File: config.mk
export PLATFORM = ihp-sg13g2
export DESIGN_NAME = eth_tx_framer_flat
export DESIGN_NICKNAME = d
export VERILOG_FILES = /design/src/rtl/eth_pkg.sv /design/src/rtl/eth_tx_framer_if.sv /design/src/rtl/crc32_d8.sv /design/src/rtl/eth_tx_framer.sv /design/src/flat_wrapper.sv
export SDC_FILE = /design/constraint.sdc
export NUM_CORES = 1
export LEC_CHECK = 0
export ABC_AREA = 1
export BUFFER_PORTS_ARGS = -buffer_cell sg13g2_buf_2
export CORE_MARGIN = 20
export CORE_UTILIZATION = 45
export DETAILED_ROUTE_END_ITERATION = 12
export GPL_TIMING_DRIVEN = 0
export HOLD_SLACK_MARGIN = 0.12
export PLACE_DENSITY = 0.62
export REMOVE_ABC_BUFFERS = 1
export SLEW_MARGIN = 10
export SYNTH_ARGS = -nofsm -noshare
export SYNTH_HDL_FRONTEND = slang
export SYNTH_SLANG_ARGS = --single-unit
File: constraint.sdc
create_clock -name clk -period 2.5 [get_ports clk]
set_input_delay 0.375 -clock clk [delete_from_list [all_inputs] [get_ports clk]]
set_output_delay 0.375 -clock clk [all_outputs]
set_load 0.01 [all_outputs]
File: src/rtl/eth_pkg.sv
`default_nettype none
// +--------------------------------------------------------------------------+
// | eth_pkg : shared Ethernet TX constants and framer state encoding. Rev 1.0 |
// +--------------------------------------------------------------------------+
package eth_pkg;

    localparam logic [7:0]  ETH_PREAMBLE   = 8'h55;
    localparam logic [7:0]  ETH_SFD        = 8'hD5;
    localparam logic [31:0] CRC32_POLY_REF = 32'hEDB88320;
    localparam logic [31:0] CRC32_INIT     = 32'hFFFFFFFF;

    localparam int ETH_MIN_LEN_DEF = 60;
    localparam int ETH_MAX_LEN_DEF = 1514;
    localparam int ETH_IFG_LEN_DEF = 12;

    typedef enum logic [2:0] {
        ST_IDLE     = 3'd0,
        ST_PREAMBLE = 3'd1,
        ST_SFD      = 3'd2,
        ST_DATA     = 3'd3,
        ST_PAD      = 3'd4,
        ST_FCS      = 3'd5,
        ST_IFG      = 3'd6
    } framer_state_e;

endpackage
`default_nettype wire

File: src/rtl/eth_tx_framer_if.sv
`default_nettype none
// +--------------------------------------------------------------------------+
// | eth_tx_framer_if : source byte stream in, GMII TXD/TX_EN out. Rev 1.0     |
// +--------------------------------------------------------------------------+
interface eth_tx_framer_if;

    logic [7:0] i_data;
    logic       i_data_vl;
    logic       o_ready;
    logic [7:0] o_data;
    logic       o_tx_en;

    modport master (output i_data, i_data_vl, input  o_ready, o_data, o_tx_en);
    modport slave  (input  i_data, i_data_vl, output o_ready, o_data, o_tx_en);

endinterface
`default_nettype wire

File: src/rtl/crc32_d8.sv
`default_nettype none
// +--------------------------------------------------------------------------+
// | crc32_d8 : combinational reflected CRC-32 update for one byte. Rev 1.0    |
// +--------------------------------------------------------------------------+
module crc32_d8
    import eth_pkg::*;
(
    input  wire logic [31:0] i_crc,
    input  wire logic [7:0]  i_byte,
    output logic      [31:0] o_crc
);

    function automatic logic [31:0] crc_step(input logic [31:0] c_in, input logic [7:0] b);
        logic [31:0] c;
        c = c_in ^ {24'h0, b};
        for (int k = 0; k < 8; k++) begin
            c = c[0] ? ((c >> 1) ^ CRC32_POLY_REF) : (c >> 1);
        end
        return c;
    endfunction

    assign o_crc = crc_step(i_crc, i_byte);

endmodule
`default_nettype wire

File: src/rtl/eth_tx_framer.sv
`default_nettype none
// +--------------------------------------------------------------------------+
// | eth_tx_framer : adds preamble/SFD, padding, FCS and IFG to a raw frame.   |
// | Rev 1.0                                                                  |
// +--------------------------------------------------------------------------+
module eth_tx_framer
    import eth_pkg::*;
#(
    parameter bit PAD_EN  = 1'b1,
    parameter int MIN_LEN = ETH_MIN_LEN_DEF,
    parameter int MAX_LEN = ETH_MAX_LEN_DEF,
    parameter int IFG_LEN = ETH_IFG_LEN_DEF
) (
    input  wire logic               clk,
    input  wire logic               rst_n,
    eth_tx_framer_if.slave          bus,
    output logic             [15:0] o_frame_cnt,
    output logic             [15:0] o_drop_cnt,
    output logic                    o_trunc
);

    localparam logic [15:0] c_min_len  = 16'(MIN_LEN);
    localparam logic [15:0] c_max_len  = 16'(MAX_LEN);
    localparam logic [15:0] c_ifg_last = 16'(IFG_LEN - 1);

    framer_state_e state_q;
    logic [7:0]    dl_q [8];
    logic [7:0]    dlv_q;
    logic [15:0]   len_q, emit_cnt_q, ifg_cnt_q;
    logic [2:0]    pre_cnt_q, fcs_idx_q;
    logic          acc_q, run_q, vl_q;
    logic [31:0]   crc_q, crc_d;
    logic [7:0]    data_q;
    logic          tx_en_q, ready_q, trunc_q;
    logic [15:0]   frame_cnt_q, drop_cnt_q;

    logic        w_rise, w_start, w_take, w_need_pad;
    logic [7:0]  w_crc_byte, w_fcs_byte;
    logic [31:0] w_crc_inv;

    assign w_rise     = bus.i_data_vl & ~vl_q;
    assign w_start    = (state_q == ST_IDLE) & w_rise;
    assign w_take     = acc_q & bus.i_data_vl & (len_q < c_max_len);
    assign w_need_pad = PAD_EN && (emit_cnt_q < c_min_len);
    assign w_crc_byte = ((state_q == ST_DATA) && dlv_q[7]) ? dl_q[7] : 8'h00;
    assign w_crc_inv  = ~crc_q;
    assign w_fcs_byte = w_crc_inv[{fcs_idx_q[1:0], 3'b000} +: 8];

    crc32_d8 u_crc (
        .i_crc  (crc_q),
        .i_byte (w_crc_byte),
        .o_crc  (crc_d)
    );

    always_ff @(posedge clk or negedge rst_n) begin
        if (!rst_n) begin
            state_q     <= ST_IDLE;
            for (int k = 0; k < 8; k++) dl_q[k] <= 8'h00;
            dlv_q       <= 8'h00;
            len_q       <= 16'd0;
            emit_cnt_q  <= 16'd0;
            ifg_cnt_q   <= 16'd0;
            pre_cnt_q   <= 3'd0;
            fcs_idx_q   <= 3'd0;
            acc_q       <= 1'b0;
            run_q       <= 1'b0;
            vl_q        <= 1'b0;
            crc_q       <= CRC32_INIT;
            data_q      <= 8'h00;
            tx_en_q     <= 1'b0;
            ready_q     <= 1'b1;
            trunc_q     <= 1'b0;
            frame_cnt_q <= 16'd0;
            drop_cnt_q  <= 16'd0;
        end else begin
            trunc_q <= 1'b0;
            vl_q    <= bus.i_data_vl;

            // Input side runs independently of the output state: the delay
            // line keeps filling during preamble and tags accepted bytes.
            dl_q[0] <= bus.i_data;
            for (int k = 1; k < 8; k++) dl_q[k] <= dl_q[k-1];
            dlv_q   <= {dlv_q[6:0], w_start | w_take};

            if (w_start)     len_q <= 16'd1;
            else if (w_take) len_q <= len_q + 16'd1;

            if (w_start) begin
                acc_q <= 1'b1;
            end else if (!bus.i_data_vl) begin
                acc_q <= 1'b0;
            end else if (acc_q && (len_q == c_max_len)) begin
                acc_q   <= 1'b0;
                trunc_q <= 1'b1;
            end

            if (w_start)              run_q <= 1'b1;
            else if (!bus.i_data_vl)  run_q <= 1'b0;

            if (w_rise && !ready_q) drop_cnt_q <= drop_cnt_q + 16'd1;

            case (state_q)
                ST_IDLE: begin
                    if (w_start) begin
                        data_q    <= ETH_PREAMBLE;
                        tx_en_q   <= 1'b1;
                        ready_q   <= 1'b0;
                        pre_cnt_q <= 3'd0;
                        state_q   <= ST_PREAMBLE;
                    end
                end
                ST_PREAMBLE: begin
                    data_q    <= ETH_PREAMBLE;
                    pre_cnt_q <= pre_cnt_q + 3'd1;
                    if (pre_cnt_q == 3'd5) state_q <= ST_SFD;
                end
                ST_SFD: begin
                    data_q     <= ETH_SFD;
                    crc_q      <= CRC32_INIT;
                    emit_cnt_q <= 16'd0;
                    fcs_idx_q  <= 3'd0;
                    state_q    <= ST_DATA;
                end
                ST_DATA, ST_PAD: begin
                    if ((state_q == ST_DATA) && dlv_q[7]) begin
                        data_q     <= dl_q[7];
                        crc_q      <= crc_d;
                        emit_cnt_q <= emit_cnt_q + 16'd1;
                    end else if (w_need_pad) begin
                        data_q     <= 8'h00;
                        crc_q      <= crc_d;
                        emit_cnt_q <= emit_cnt_q + 16'd1;
                        state_q    <= ST_PAD;
                    end else begin
                        data_q    <= w_fcs_byte;
                        fcs_idx_q <= 3'd1;
                        state_q   <= ST_FCS;
                    end
                end
                ST_FCS: begin
                    if (fcs_idx_q == 3'd4) begin
                        data_q      <= 8'h00;
                        tx_en_q     <= 1'b0;
                        frame_cnt_q <= frame_cnt_q + 16'd1;
                        ifg_cnt_q   <= 16'd1;
                        state_q     <= ST_IFG;
                    end else begin
                        data_q    <= w_fcs_byte;
                        fcs_idx_q <= fcs_idx_q + 3'd1;
                    end
                end
                ST_IFG: begin
                    // A truncated frame's input run may outlast the gap; stay
                    // unready until it ends so it is not counted as a drop.
                    if ((ifg_cnt_q == c_ifg_last) && !run_q) begin
                        ready_q <= 1'b1;
                        state_q <= ST_IDLE;
                    end else if (ifg_cnt_q != c_ifg_last) begin
                        ifg_cnt_q <= ifg_cnt_q + 16'd1;
                    end
                end
                default: state_q <= ST_IDLE;
            endcase
        end
    end

    assign bus.o_data    = data_q;
    assign bus.o_tx_en   = tx_en_q;
    assign bus.o_ready   = ready_q;
    assign o_frame_cnt   = frame_cnt_q;
    assign o_drop_cnt    = drop_cnt_q;
    assign o_trunc       = trunc_q;

endmodule
`default_nettype wire

File: src/flat_wrapper.sv
// flat-port wrapper written by rule: the top's interface ports become plain ports
module eth_tx_framer_flat import eth_pkg::*;
#(
    parameter bit PAD_EN  = 1'b1,
    parameter int MIN_LEN = ETH_MIN_LEN_DEF,
    parameter int MAX_LEN = ETH_MAX_LEN_DEF,
    parameter int IFG_LEN = ETH_IFG_LEN_DEF
)
  (clk, rst_n, o_frame_cnt, o_drop_cnt, o_trunc, bus_i_data, bus_i_data_vl, bus_o_ready, bus_o_data, bus_o_tx_en);
  eth_tx_framer_if bus_i ();
  input  wire logic clk;
  input  wire logic rst_n;
  output logic             [15:0] o_frame_cnt;
  output logic             [15:0] o_drop_cnt;
  output logic o_trunc;
  input wire logic [$bits(bus_i.i_data)-1:0] bus_i_data;
  input wire logic [$bits(bus_i.i_data_vl)-1:0] bus_i_data_vl;
  output wire logic [$bits(bus_i.o_ready)-1:0] bus_o_ready;
  output wire logic [$bits(bus_i.o_data)-1:0] bus_o_data;
  output wire logic [$bits(bus_i.o_tx_en)-1:0] bus_o_tx_en;
  assign bus_i.i_data = bus_i_data;
  assign bus_i.i_data_vl = bus_i_data_vl;
  assign bus_o_ready = bus_i.o_ready;
  assign bus_o_data = bus_i.o_data;
  assign bus_o_tx_en = bus_i.o_tx_en;
  eth_tx_framer #(.PAD_EN(PAD_EN), .MIN_LEN(MIN_LEN), .MAX_LEN(MAX_LEN), .IFG_LEN(IFG_LEN)) u_core (.clk(clk), .rst_n(rst_n), .bus(bus_i), .o_frame_cnt(o_frame_cnt), .o_drop_cnt(o_drop_cnt), .o_trunc(o_trunc));
endmodule
Word level (Yosys, flattened, before mapping):

Index checks and enable logic that the tools add are counted.

* bits in registers: 207
* bits of input ports: 11
* word-level logic and storage cells: 152

* add/sub/neg operators: 7
* order comparisons: 2
* eq/ne operators: 23
* shifts and indexed selects: 1
* mux-type cells: 53
* bitwise logic cells: 16
* reduce and logical (&&, ||, !) cells: 25

Operators by type and width (number)
* $mux W32: 10
* $mux W16: 7
* $not A13 Y14: 8
* $add A16 B1 Y16 const B: 5
* $pmux W16 S2: 2
* $pmux W32 S2: 1
* $mux W8: 5
* $pmux W8 S5: 1
* $not A32 Y32: 1
* $shiftx A32 B6 Y8: 1
* $xor A32 B8 Y32: 1
* $mux W3: 9
* $pmux W3 S6: 1
* $eq A16 B11 Y1 const B: 1
* $eq A16 B4 Y1 const B: 1
* $lt A16 B11 Y1 const B: 1
* $lt A16 B6 Y1 const B: 1
* $ne A16 B4 Y1 const B: 1
* $eq A3 B3 Y1 const B: 5
* $mux W1: 13
* $ne A2 B1 Y1 const B: 6
* $reduce_bool A2 Y1: 6
* $pmux W3 S3: 1
* $ne A2 B2 Y1 const B: 4
* 19 further kinds: 35

Depth between registers and ports, before layout:

Gate-level depths: netlist (run 1).

* depth in word-level cells: 23
* gate-level depth with buffers: 16

Hierarchy:

A second synthesis (run 1) with hierarchy kept.

* cells, all modules: 906
* area total of the unflattened synthesis: 16426.8 µm²

By module, submodules not included
* eth_tx_framer: times used 1, cells each 798, area each 15096.9 µm², sequential area each 10140.7 µm²
* crc32_d8: times used 1, cells each 108, area each 1330.0 µm², sequential area each 0.0 µm²

Worst setup path before layout (run 1):

OpenSTA, ideal clock, no wires.

* path type: reg-to-reg
* start point: reg u_core.state_q[0]
* end point: reg u_core.crc_q[27]
* setup time: 0.123 ns
* data arrival time: 1.552 ns
* path slack: 0.824 ns
* stages on the path, launching flop included: 11
* path buffers: 2
* path through: dfrbpq_1 buf_16 nand2_2 nor3_2 buf_8 nand2_2 xnor2_1 xnor2_1 xnor2_1 xnor2_1 o21ai_1

* word-level cells in the longest chain between the ends: 18

RTL lines
* from (decl): line eth_tx_framer.sv:26 `framer_state_e state_q;`
* from (signal assigned): line eth_tx_framer.sv:57 `state_q <= ST_IDLE;`
* from (signal assigned): line eth_tx_framer.sv:109 `state_q <= ST_PREAMBLE;`
* from (signal assigned): line eth_tx_framer.sv:115 `if (pre_cnt_q == 3'd5) state_q <= ST_SFD;`
* $eq A3 B2 Y1: line eth_tx_framer.sv:45, eth_tx_framer.sv:102, eth_tx_framer.sv:125
* $logic_and A1 B1 Y1: line eth_tx_framer.sv:45, eth_tx_framer.sv:125
* $mux W8: line eth_tx_framer.sv:45 `assign w_crc_byte = ((state_q == ST_DATA) && dlv_q[7]) ? dl_q[7] : 8'h00;`
* $xor A32 B8 Y32: line crc32_d8.sv:15 `c = c_in ^ {24'h0, b};`
* $mux W32 (4 in series): line crc32_d8.sv:17 `c = c[0] ? ((c >> 1) ^ CRC32_POLY_REF) : (c >> 1);`
* $not A13 Y14 (no source line)
* $mux W32: line crc32_d8.sv:17
* $not A13 Y14 (no source line)
* $mux W32 (2 in series): line crc32_d8.sv:17
* $not A13 Y14 (no source line)
* $mux W32: line crc32_d8.sv:17
* $mux W32: line eth_tx_framer.sv:129 `end else if (w_need_pad) begin`
* $mux W32: line eth_tx_framer.sv:125 `if ((state_q == ST_DATA) && dlv_q[7]) begin`
* $pmux W32 S2: line eth_tx_framer.sv:102 `case (state_q)`
* to (signal assigned): line eth_tx_framer.sv:127 `crc_q <= crc_d;`
* to (signal assigned): line eth_tx_framer.sv:131 `crc_q <= crc_d;`
* to (decl): line eth_tx_framer.sv:32 `logic [31:0] crc_q, crc_d;`

Parallel ways exist; a longest one is shown, timed or not. The select of a mux whose other input is x is not followed.
A chain may end at the register's enable or synchronous reset.

Worst setup path after layout (run 1):

* start point: reg u_core.state_q[0]
* end point: reg u_core.emit_cnt_q[6]

* word-level cells in the longest chain between the ends: 4

RTL lines
* $eq A3 B3 Y1 or $eq A3 B2 Y1 (tied branches): line eth_tx_framer.sv:102, eth_tx_framer.sv:125
* $reduce_or A2 Y1 or $logic_and A1 B1 Y1 (tied branches): line eth_tx_framer.sv:102, eth_tx_framer.sv:125
* $ne A3 B1 Y1 (no source line), or another cell as far along
* $reduce_and A2 Y1 (no source line) or $pmux W16 S2 (tied branches)
* to (signal assigned): line eth_tx_framer.sv:128 `emit_cnt_q <= emit_cnt_q + 16'd1;`
* to (signal assigned): line eth_tx_framer.sv:132 `emit_cnt_q <= emit_cnt_q + 16'd1;`
* to (decl): line eth_tx_framer.sv:29 `logic [15:0] len_q, emit_cnt_q, ifg_cnt_q;`

Parallel ways exist; a longest one is shown, timed or not.

==> results of run 1 <==
[cell type report]
cell class / instances / area share (%)
sequential: 207 / 53.9
multi-input combinational: 597 / 30.2
clock buffer: 33 / 7.38
timing repair buffer: 124 / 5.36
inverter: 105 / 3.13
clock inverter: 1 / 0.0289
[worst max-delay path by stage]
stage                                      end  slack, ns
after floorplan           u_core.emit_cnt_q[6]       0.10
after global placement    u_core.emit_cnt_q[5]      -1.43
after detailed placement      u_core.crc_q[24]     0.0005
after CTS                 u_core.emit_cnt_q[6]       0.11
after global routing          u_core.crc_q[20]       0.06
final                     u_core.emit_cnt_q[6]       0.26
[synthesized netlist by cell type, types with 7 or more instances]
library cell / number
sg13g2_dfrbpq_1: 207
sg13g2_xnor2_1: 67
sg13g2_a221oi_1: 7
sg13g2_inv_1: 102
sg13g2_nor2b_1: 17
sg13g2_nand2b_1: 13
sg13g2_nand2_1: 144
sg13g2_nand3_1: 57
sg13g2_nor2_1: 65
sg13g2_nor3_1: 46
sg13g2_nand2_2: 23
sg13g2_nor4_1: 8
sg13g2_xor2_1: 9
sg13g2_a22oi_1: 19
sg13g2_o21ai_1: 52
sg13g2_a21oi_1: 40
sg13g2_nand4_1: 10
[repair_timing]
action	CTS	global route
gates resized for setup	0	5
endpoints found under the setup margin	1	14
hold buffers	0	0
pin swaps	1	1
setup buffers	4	4
[layer usage]
metal	vias to the layer above	part of all wire (%)
Metal1	3482	-
Metal4	0	2.8
Metal2	3002	49
Metal3	107	48
Metal5	-	0
[per-stage QoR]
stage	hold slack, ns	power [mW]
global route	0.121	7.58
global placement	0.184	4.77
CTS	0.135	7.46
detailed placement	0.184	4.76
floorplan	0.184	4.64
finish	0.160	7.40
[flip-flops by register name, indices dropped and copies added, names as in the netlist, 8 cells and up]
register and cells:
u_core.bus.o_data 8, u_core.o_drop_cnt 16, u_core.crc_q 32, u_core.len_q 16, u_core.dl_q 64, u_core.ifg_cnt_q 16
u_core.dlv_q 8, u_core.emit_cnt_q 16, u_core.o_frame_cnt 16
[report_power, final]
group | switching (mW) | internal (mW)
sequential | 0.0421 | 4.52
combinational | 0.0942 | 0.0597
clock | 0.921 | 1.76
total | 1.06 | 6.34
[logic make-up after synthesis]
kind of cell    count (synthesis)  synth area share, %
simple gates                  398                 20.2
flops                         207                 61.0
compound gates                123                 7.25
buf+inv                       123                 4.94
xor+xnor                       76                 6.63
[worst register-to-register path, stage delays in order, from the launching register on]
cell             delay (ns)
sg13g2_dfrbpq_1        0.30
sg13g2_nand2_2         0.09
sg13g2_nor3_2          0.16
sg13g2_buf_1           0.22
sg13g2_nand3b_1        0.14
sg13g2_o21ai_1         0.13
sg13g2_buf_1           0.18
sg13g2_inv_1           0.06
sg13g2_buf_1           0.26
sg13g2_buf_2           0.23
sg13g2_nand2_1         0.09
sg13g2_nor2b_1         0.11
sg13g2_nor2_1          0.05
sg13g2_nor3_1          0.07
==> reports/summary.md, run 1 <==
The run finished with clean final reports. The leading cell type in the layout, fill and taps excluded is sg13g2_dfrbpq_1. Registers take 10100 um^2. The wire length per cell after detailed routing is 25.5 um. The number of different library cells used by synthesis comes to 31. Timing analysis after detailed placement gives a worst setup slack of 0.000540 ns. The signal on the critical path passes through nand2_2, nor3_2, buf_1, nand3b_1, o21ai_1, buf_1, inv_1, buf_1, buf_2, nand2_1, nor2b_1, nor2_1, nor3_1. Global routing used 6.67% of the available tracks across all layers.

Relative to the synthesized area, the layout overhead comes to 13.1%. The run gives 79.2% as the worst max-slew margin expressed relative to the limit. Final-layout setup total negative slack: 0 ns. At the end of routability-driven placement, the weighted congestion stood at 0.516. CTS saw 207 sinks. The fraction of post-synthesis cell area in the top cell type by area was 61.0%; the die extent in x was 232 um.

Library cell with the largest summed area after synthesis: sg13g2_dfrbpq_1. Via total after detailed routing: 6591. Number of nets in the layout: 1077.

The layout has 1990 filler cells. The maximum clock frequency was 0.447 GHz; the first-pass detailed-route iteration total was 4. The run gives 0 as the max-capacitance violation count. The run gives 6756 as the number of global-route vias before repair.

Together, buffers and inverters on the worst path number 5. Once placement finished, the instance area stood at 17300 um^2. STA classifies the critical path startpoint as a flop. Clock tree synthesis selected as its root buffer the cell sg13g2_buf_8. Sequential elements use 61.0% of the synthesized area.

In the post-synthesis netlist, the biggest area contributors are sg13g2_dfrbpq_1, sg13g2_nand2_1, sg13g2_xnor2_1. The logs give 0.30 ns for the clock network latency to the later pin of the worst-skew pair and 43000 um for the wire length of the first global-routing pass. The most utilized layer in the global route result is Metal2. Summed over all cells, the static leakage comes to 1210 nW.

TritonCTS built the clock tree. The cell class contributing the biggest share of worst-path delay is buffers and inverters. At the pin with the least slew margin, the transition time is 0.523 ns.

The part of the cycle the worst path needs was 89.5%; the number of antenna violations at the first check in global routing was 0. The post-layout minimum cycle time came out at 2.24 ns. After clock tree synthesis, the clock-pin slew on the worst setup and hold paths is 0.03 ns. The number of warnings printed during yosys synthesis is 1, and the placeable core area is 36300 um^2.

The most used flip-flop cell after synthesis is sg13g2_dfrbpq_1. The floorplan has 50 rows. At the worst endpoint, the required time is 2.66 ns.

The logs give 0 for the setup violation total in the final timing report and 0.121% for the global-route Metal4 utilization. The synthesized netlist occupies a cell area of 16600 um^2. The critical path crosses 13 cells after its start point. The cell area power density works out to 394 nW/um^2.

IR analysis of the VDD net gives a maximum drop of 3850 uV. The well-tap cell count is 0, and the final count of hold timing violations is 0. For the number of antenna-violating nets in the routed design, the log shows 0. The source of the worst hold timing path was bus_i_data[1]. Cells fill 51.8% of the core in the end. Launching point of the worst reg2reg path: u_core.state_q[0]. Buffers inserted during clock tree synthesis total 31.

The path class of the tightest hold or removal check is in2reg. The endpoint identified for the worst register-to-register timing path is u_core.emit_cnt_q[6]. The logic depth of the worst register-to-register path was 13. Counting flops and latches in the post-synthesis netlist gives 207.

Detailed routing placed a total of 753 um of wire on Metal4. The logs give 1025 for the post-placement cell count and 0 for the total grt overflow. For the final database, setup skew stands at 0.0119 ns. Summed over all nets, the half-perimeter wirelength after detailed placement is 19900 um.

After layout, the worst setup slack is 0.262 ns. The critical-path maximum fanout works out to 8. Maximum level of the CTS H-tree: 2. The run gives 5680 um^2 as the multi-input combinational cell area. Data on the critical path arrives at its endpoint at 2.40 ns.

In the layout the commonest cells are sg13g2_dfrbpq_1, sg13g2_nand2_1, sg13g2_inv_1, sg13g2_xnor2_1. The count of final max-slew check failures was 0; the finished layout cell area was 18800 um^2. The tools report the register-to-register setup slack as 0.26 ns.

Using the TritonRoute via totals, the vias-per-cell ratio works out to 6.18. The routed design has 27200 um of wire. The overall die height was 232 um. The number of instances on the worst hold path works out to 1. The tools report the element type at the critical path end as a flop.

The number of max-fanout violations in the final report was 0. In this run the deepest clock path goes through 3 buffers. Setup repair after global routing left no endpoint under its margin. The critical path class was reg2reg. Entering global routing, the biggest net connects 9 pins. For this design, the slowest cell found on the critical path is sg13g2_dfrbpq_1. The floorplan step defined a die boundary enclosing 53900 um^2.

I/O pin total: 54. The path with the worst hold slack has its endpoint at u_core.dl_q[57]. After detailed routing, the wire length on Metal2 is 13300 um. The detailed router's first-iteration violation count is 291.

Start point of the critical path: u_core.state_q[0]. The repair_antennas step left the layout with diodes totalling 0. Synthesis produced a netlist whose cell count is 927. For this run, global-route usage on Metal2 was measured as 15.1%.

In this design, the stage delay of the slowest critical-path cell is 0.30 ns. Once the floorplan was initialized, standard cells occupied 45.8% of the core. In the detailed route, the total length drawn on Metal3 is 13200 um.

By instance count, the cell type seen most on the critical path is sg13g2_buf_1. The number of buffers inserted by port buffering was 53. The layout cell share with drive strength beyond 1 is 12.0%.

Each instance of the synthesized netlist takes up on average 17.9 um^2. The logs give 11.8% for the global routing usage on Metal3 and 1067 for the post-layout instance count excluding filler cells. In the routed design, unresolved DRC markers number 0.
Power figures use the tool's default switching activity.
==> run 2, diff against run 1 <==
--- a/config.mk
+++ b/config.mk
@@ -9,10 +9,10 @@
 export BUFFER_PORTS_ARGS = -buffer_cell sg13g2_buf_2
 export CORE_MARGIN = 20
 export CORE_UTILIZATION = 45
+export CTS_BUF_LIST = sg13g2_buf_4 sg13g2_buf_8
 export DETAILED_ROUTE_END_ITERATION = 12
 export GPL_TIMING_DRIVEN = 0
-export HOLD_SLACK_MARGIN = 0.12
-export PLACE_DENSITY = 0.62
+export HOLD_SLACK_MARGIN = 0.03
 export REMOVE_ABC_BUFFERS = 1
 export SLEW_MARGIN = 10
 export SYNTH_ARGS = -nofsm -noshare
==> reports/summary.md, run 2 (same netlist as run 1, synthesis figures left out) <==
The flow ran to the end, and the final reports show no timing, DRC or antenna violations. The tools report the number of max-fanout violations in the final report as 0 (unchanged). TritonCTS built the clock tree. The worst hold margin is 0.186 ns (was 0.160 ns), and the placeable core area is 36300 um^2 (unchanged). Commonest cells after routing, fill and taps aside: sg13g2_dfrbpq_1, sg13g2_nand2_1, sg13g2_inv_1, sg13g2_xnor2_1, sg13g2_nor2_1 (was sg13g2_dfrbpq_1, sg13g2_nand2_1, sg13g2_inv_1, sg13g2_xnor2_1). The part of the power in registers came out at 70.5% (was 61.6%).

For the number of buffers on the longest clock path, the log shows 3 (unchanged). Well-tap cell count: 0 (unchanged). The number of antenna-violating nets in the routed design came out at 0 (unchanged).

The top routing layer in use is Metal4 (unchanged). Last element of the critical path: u_core.crc_q[23] (was u_core.emit_cnt_q[6]). The total routed wire length on the Metal2 layer is 14000 um (was 13300 um). Via total after detailed routing: 6437 (was 6591). For the filler cell count, the log shows 2046 (was 1990).

The number of buffers inserted by port buffering is 53 (unchanged), and the die extent in x is 232 um (unchanged). Worst max-slew margin expressed relative to the limit: 79.8% (was 79.2%). The worst-path cell with the longest stage delay is sg13g2_dfrbpq_1 (unchanged).

The clock input transition at the sequential cells of the worst setup and hold paths was 0.04 ns (was 0.03 ns). The logs give 6.61% (was 6.67%) for the overall routing resource usage and 0 (unchanged) for the setup violation total in the final timing report. Post-layout instance count excluding filler cells: 1064 (was 1067).

The source of the worst hold timing path was u_core.dlv_q[5] (was bus_i_data[1]). The internal power contribution came out at 5.55 mW (was 6.34 mW). Critical-path maximum fanout: 8 (unchanged). The total area of sequential cells is 10100 um^2 (unchanged). Wire length reported by the detailed router: 27100 um (was 27200 um).

The tools report the count of final max-slew check failures as 0 (unchanged). Setup repair after global routing left no endpoint under its margin. The run gives 0 (unchanged) as the number of inserted diodes. The run gives 6558 (was 6756) as the number of global-route vias before repair. The flip-flop count of the largest register, all copies and words added is 64 (unchanged), and the slew of the pin with the lowest slew margin is 0.506 ns (was 0.523 ns). Highest cell delay on the worst timing path: 0.31 ns (was 0.30 ns). Total grt overflow: 0 (unchanged). The tools report the clock network latency to the later pin of the worst-skew pair as 0.27 ns (was 0.30 ns).

The wire length per cell after detailed routing is 25.5 um (about the same), and the multi-input combinational cell area is 5670 um^2 (was 5680 um^2). The root buffer selected by CTS was sg13g2_buf_8 (unchanged). Capturing point of the worst reg2reg path: u_core.crc_q[23] (was u_core.emit_cnt_q[6]). I/O pin total: 54 (unchanged). The logic depth of the worst register-to-register path works out to 17 (was 13).

The wire length of the first global-routing pass is 42700 um (was 43000 um), and the worst clock skew is 0.0118 ns (was 0.0119 ns). For the detailed router's first-iteration violation count, the log shows 310 (was 291). The number of CTS-inserted buffers was 31 (unchanged).

Layout cell share with drive strength beyond 1: 11.8% (was 12.0%). The tools report the element type at the critical path end as a flop (unchanged). Register with the most flip-flops: u_core.dl_q (unchanged). Net switching component of the power: 0.913 mW (was 1.06 mW). The run gives 0 ns (unchanged) as the final-layout setup total negative slack. The share of the core filled with cells was 50.1% (was 51.8%); the share of total power in combinational logic was 2.4% (was 2.1%).

The part of the total power dissipated in the clock network came out at 27.1% (was 36.3%). The overall die area came out at 53900 um^2 (unchanged). Launching element type of the critical path: a flop (unchanged). The tools report the effective utilization at floorplan as 45.8% (unchanged).

The launching point of the worst reg2reg path is u_core.state_q[0] (unchanged). Largest regs: u_core.dl_q: 64 flops, u_core.crc_q: 32 flops (unchanged). The run gives 0 (unchanged) as the final count of hold timing violations. The switching share of total power works out to 14.1% (was 14.3%). The start point of the critical path was u_core.state_q[0] (unchanged). For the post-placement cell count, the log shows 1024 (was 1025).

The type of the worst min-delay path is reg2reg (was in2reg). The leading cell type in the layout, fill and taps excluded was sg13g2_dfrbpq_1 (unchanged). The count of unresolved DRC violations after routing is 0 (unchanged). The overall die height came out at 232 um (unchanged). The routed length on Metal4 is 814 um (was 753 um), and the first-pass detailed-route iteration total is 4 (unchanged).

The largest vdd supply drop came out at 4430 uV (was 3850 uV). The critical path class is reg2reg (unchanged). The most prevalent standard cell on the critical path was sg13g2_nand2_2 (was sg13g2_buf_1). The maximum level of the CTS H-tree is 2 (unchanged).

The number of antenna violations at the first check in global routing came out at 0 (unchanged). The final HPWL from detailed placement is 20300 um (was 19900 um). The data arrival time of the critical path came out at 2.43 ns (was 2.40 ns). The required time of the critical path is 2.65 ns (was 2.66 ns).

Ordered cell list for the critical path: nand2_2, nor3_2, buf_1, buf_2, buf_1, nand2_2, nand2_1, nand2_2, xnor2_1, buf_2, nand2_2, nand2_2, nand2_2, nand2_2, nand2_1, nand3_1, nand2_2 (was nand2_2, nor3_2, buf_1, nand3b_1, o21ai_1, buf_1, inv_1, buf_1, buf_2, nand2_1, nor2b_1, nor2_1, nor3_1). The run gives 1230 nW (was 1210 nW) as the leakage power figure. The number of buffers inserted by hold repair at cts is 0 (unchanged), and the number of vias per cell is 6.05 (was 6.18).

The Metal3 wire length is 12200 um (was 13200 um), and the register-to-register setup slack is 0.22 ns (was 0.26 ns). The number of standard-cell rows in the floorplan came out at 50 (unchanged). The post-layout minimum cycle time was 2.28 ns (was 2.24 ns).

The cell area power density came out at 356 nW/um^2 (was 394 nW/um^2). The part of the cycle the worst path needs is 91.3% (was 89.5%), and the pin count of the biggest net entering global routing is 9 (unchanged). The clock sink count is 207 (unchanged). The number of instances on the worst hold path was 0 (was 1); the number of nets in the layout was 1074 (was 1077). The layout-stage area growth over the synthesis result is 9.22% (was 13.1%), and the last weighted congestion value of the routability-driven placer is 0.529 (was 0.516). The max-capacitance violation count was 0 (unchanged). For the maximum clock frequency, the log shows 0.438 GHz (was 0.447 GHz).
run 2: cell types whose count changed in the layout (fill, tap and decap cells not counted):
cell / change
sg13g2_buf_16: -28
sg13g2_buf_8: +28
sg13g2_buf_1: -2
sg13g2_a21oi_1: +1
sg13g2_a21oi_2: -1
sg13g2_buf_2: -1
run 2: routing by layer:
layer | vias up | GRT usage (%)
Metal2 | 2864 | 16.1
Metal3 | 97 | 10.8
Metal1 | 3476 | -
Metal5 | - | 0
Metal4 | 0 | 0.113
run 2: through the flow:
step	total power, mW	setup slack, ns	cell area, um^2
6_report	6.46	0.218	18200
5_1_grt	6.63	0.00128	18200
4_1_cts	6.49	0.153	18100
3_5_place_dp	4.75	0.00852	17300
3_3_place_gp	4.76	-1.28	16900
2_1_floorplan	4.64	0.101	16400
run 2: final cells by class:
| type | count | area share, % |
|---|---|---|
| Clock buffer | 33 | 4.28 |
| Sequential cell | 207 | 55.8 |
| Clock inverter | 1 | 0.0300 |
| Inverter | 105 | 3.24 |
| Timing Repair Buffer | 121 | 5.41 |
| Multi-Input combinational cell | 597 | 31.2 |
run 2: worst min-delay path by stage:
stage                           end  slack (ns)
floorplan            u_core.dl_q[0]        0.18
global placement    u_core.dl_q[13]        0.18
finish              u_core.dlv_q[6]        0.19
CTS                 u_core.dl_q[57]        0.17
global route        u_core.dl_q[57]        0.15
detailed placement  u_core.dl_q[18]        0.18
run 2: power groups by stage:
stage / combinational, mW / clock (mW) / sequential (mW)
2_1_floorplan: 0.0412 / 0 / 4.60
3_3_place_gp: 0.141 / 0 / 4.62
5_1_grt: 0.173 / 1.89 / 4.56
4_1_cts: 0.160 / 1.78 / 4.55
6_report: 0.154 / 1.75 / 4.55
3_5_place_dp: 0.160 / 0 / 4.59
run 2: critical path: cells and delay by family (launching register included):
family                 cells  cell delay [ns]
flip-flops                 1             0.31
XOR/XNOR                   1             0.20
buffers and inverters      4             0.71
AND/OR/NAND/NOR           12             0.95
run 2: what timing repair did:
item / 4_1_cts / 5_1_grt
setup buffers: 3 / 3
pin swaps: 1 / 1
gates resized for setup: 0 / 3
endpoints found under the setup margin: 1 / 5
==> run 3, diff against run 2 <==
==> constraint.sdc (replaced) <==
create_clock -name clk -period 2.2 [get_ports clk]
set_input_delay 0.33 -clock clk [delete_from_list [all_inputs] [get_ports clk]]
set_output_delay 0.33 -clock clk [all_outputs]
set_load 0.01 [all_outputs]
==> reports/summary.md, run 3 (same netlist as run 1, synthesis figures left out) <==
Largest regs: u_core.dl_q: 64 flops, u_core.crc_q: 32 flops (unchanged). Worst max-slew margin expressed relative to the limit: 79.7% (was 79.8%). The logs give 6454 (was 6437) for the via total after detailed routing and 0 (unchanged) for the number of antenna violations at the first check in global routing. The post-layout total power came out at 7.34 mW (was 6.46 mW). For the maximum level of the CTS H-tree, the log shows 2 (unchanged). The number of buffers inserted by port buffering was 53 (unchanged); the wire length reported by the detailed router was 27200 um (was 27100 um). The slew of the pin with the lowest slew margin is 0.508 ns (was 0.506 ns). Launching element type of the critical path: a flop (unchanged). The layout-stage area growth over the synthesis result was 9.41% (was 9.22%). The data arrival time of the critical path was 2.19 ns (was 2.43 ns); the routed length on Metal4 was 578 um (was 814 um). The number of CTS-inserted buffers came out at 31 (unchanged). For the Metal3 wire length, the log shows 12200 um (about the same). For the overall routing resource usage, the log shows 6.61% (about the same). Commonest cells after routing, fill and taps aside: sg13g2_dfrbpq_1, sg13g2_nand2_1, sg13g2_inv_1, sg13g2_xnor2_1, sg13g2_nor2_1 (unchanged).

The tools report the I/O pin total as 54 (unchanged). The flip-flop count of the largest register, all copies and words added is 64 (unchanged), and the wire length of the first global-routing pass is 42700 um (about the same). The tools report the first-pass detailed-route iteration total as 4 (unchanged). The run gives 50.1% (about the same) as the share of the core filled with cells. The number of max-fanout violations in the final report was 0 (unchanged). The required time of the critical path is 2.33 ns (was 2.65 ns). The element type at the critical path end is a flop (unchanged).

For the overall die area, the log shows 53900 um^2 (unchanged). The run gives 2039 (was 2046) as the filler cell count. Clock sink count: 207 (unchanged). The tools report the final HPWL from detailed placement as 20300 um (unchanged). The run gives 50 (unchanged) as the number of standard-cell rows in the floorplan. The number of vias per cell was 6.05 (about the same); the number of buffers on the longest clock path was 3 (unchanged). TritonCTS built the clock tree.

Post-layout minimum cycle time: 2.06 ns (was 2.28 ns). The register with the most flip-flops is u_core.dl_q (unchanged). The critical-path maximum fanout is 8 (unchanged). The overall die height was 232 um (unchanged). The logs give 0 (unchanged) for the number of inserted diodes and 307 (was 310) for the detailed router's first-iteration violation count. Leakage power figure: 1230 nW (about the same). The type of the worst min-delay path was in2reg (was reg2reg). The layout cell share with drive strength beyond 1 is 12.6% (was 11.8%). The run gives 1076 (was 1074) as the number of nets in the layout. For the pin count of the biggest net entering global routing, the log shows 9 (unchanged). The count of final max-slew check failures came out at 0 (unchanged). The pre-CTS setup slack is -0.291 ns (was 0.00852 ns). The part of the cycle the worst path needs is 93.6% (was 91.3%), and the count of unresolved DRC violations after routing is 0 (unchanged).

Leading cell type in the layout, fill and taps excluded: sg13g2_dfrbpq_1 (unchanged). The tools report the root buffer selected by CTS as sg13g2_buf_8 (unchanged). The total routed wire length on the Metal2 layer was 14400 um (was 14000 um).

The max-capacitance violation count came out at 0 (unchanged). The flow ran to the end, and the final reports show no timing, DRC or antenna violations. Wire length per cell after detailed routing: 25.5 um (about the same). The worst clock skew is 0.00995 ns (was 0.0118 ns), and the last weighted congestion value of the routability-driven placer is 0.529 (unchanged).

For the placeable core area, the log shows 36300 um^2 (unchanged). The number of global-route vias before repair was 6564 (was 6558); the number of antenna-violating nets in the routed design was 0 (unchanged). For the well-tap cell count, the log shows 0 (unchanged). Setup repair after global routing left no endpoint under its margin. The tools report the setup violation total in the final timing report as 0 (unchanged).

The critical path class was reg2reg (unchanged). The cell area power density came out at 403 nW/um^2 (was 356 nW/um^2). The top routing layer in use is Metal4 (unchanged).

For the maximum clock frequency, the log shows 0.485 GHz (was 0.438 GHz). The least setup slack across all paths after layout is 0.140 ns (was 0.218 ns), and the clock input transition at the sequential cells of the worst setup and hold paths is 0.04 ns (about the same). The final count of hold timing violations was 0 (unchanged).

Die extent in x: 232 um (unchanged). The run gives 0.145 ns (was 0.186 ns) as the worst hold margin. The logs give 5040 uV (was 4430 uV) for the largest vdd supply drop and 0 (unchanged) for the total grt overflow. The effective utilization at floorplan was 45.8% (unchanged); the clock network latency to the later pin of the worst-skew pair was 0.27 ns (about the same).
run 3: critical path, stage by stage, from the launching register on:
cell	delay, ns
sg13g2_dfrbpq_2	0.26
sg13g2_nand2_2	0.08
sg13g2_nor3_2	0.07
sg13g2_buf_2	0.14
sg13g2_buf_2	0.16
sg13g2_buf_2	0.15
sg13g2_nand2_2	0.08
sg13g2_nand2_1	0.06
sg13g2_nand2_2	0.15
sg13g2_xnor2_1	0.19
sg13g2_buf_1	0.12
sg13g2_xnor2_1	0.19
sg13g2_xnor2_1	0.13
sg13g2_o21ai_1	0.13
run 3: path summary, 6_finish.rpt:
kind / depth (start not counted) / slack (ns) / end / start
max: 13 / 0.14 / u_core.crc_q[21] / u_core.state_q[0]
min: 1 / 0.15 / u_core.dl_q[62] / bus_i_data[6]
max reg2reg: 13 / 0.14 / u_core.crc_q[21] / u_core.state_q[0]
min reg2reg: 0 / 0.19 / u_core.dlv_q[6] / u_core.dlv_q[5]
max in group asynchronous: 6 / 0.89 / u_core.len_q[7] / rst_n
min in group asynchronous: 3 / 0.60 / u_core.crc_q[1] / rst_n
run 3: final cells by class:
| type | count | area (um^2) | share of cell area [%] |
|---|---|---|---|
| sequential | 207 | 10100 | 55.7 |
| multi-input combinational | 597 | 5680 | 31.2 |
| timing repair buffer | 123 | 1010 | 5.53 |
| clock buffer | 33 | 778 | 4.28 |
| inverter | 105 | 590 | 3.24 |
| clock inverter | 1 | 5.44 | 0.0299 |
run 3: per-stage QoR:
| step | instance area (um^2) | TNS [ns] | instances |
|---|---|---|---|
| floorplan | 16400 | -1.88 | 909 |
| global placement | 16900 | -212.85 | 962 |
| detailed placement | 17300 | -3.06 | 1024 |
| CTS | 18200 | 0 | 1063 |
| global route | 18200 | 0 | 1066 |
| finish | 18200 | 0 | 1066 |
run 3: per-layer routing:
| metal | up-vias | GRT usage [%] |
|---|---|---|
| Metal5 | - | 0 |
| Metal4 | 0 | 0.113 |
| Metal3 | 83 | 10.8 |
| Metal2 | 2892 | 16.1 |
| Metal1 | 3479 | - |
run 3: where the power goes:
part           switching (mW)  total (mW)  internal [mW]
Clock                   0.886        1.99           1.11
Combinational           0.108       0.176         0.0679
Sequential             0.0452        5.17           5.13
Total                    1.04        7.34           6.30
run 3: timing repair:
item | in CTS | in global routing
hold buffers | 0 | 0
pin swaps | 2 | 2
setup buffers | 5 | 4
setup endpoints to repair | 30 | 47
resized for setup | 4 | 8
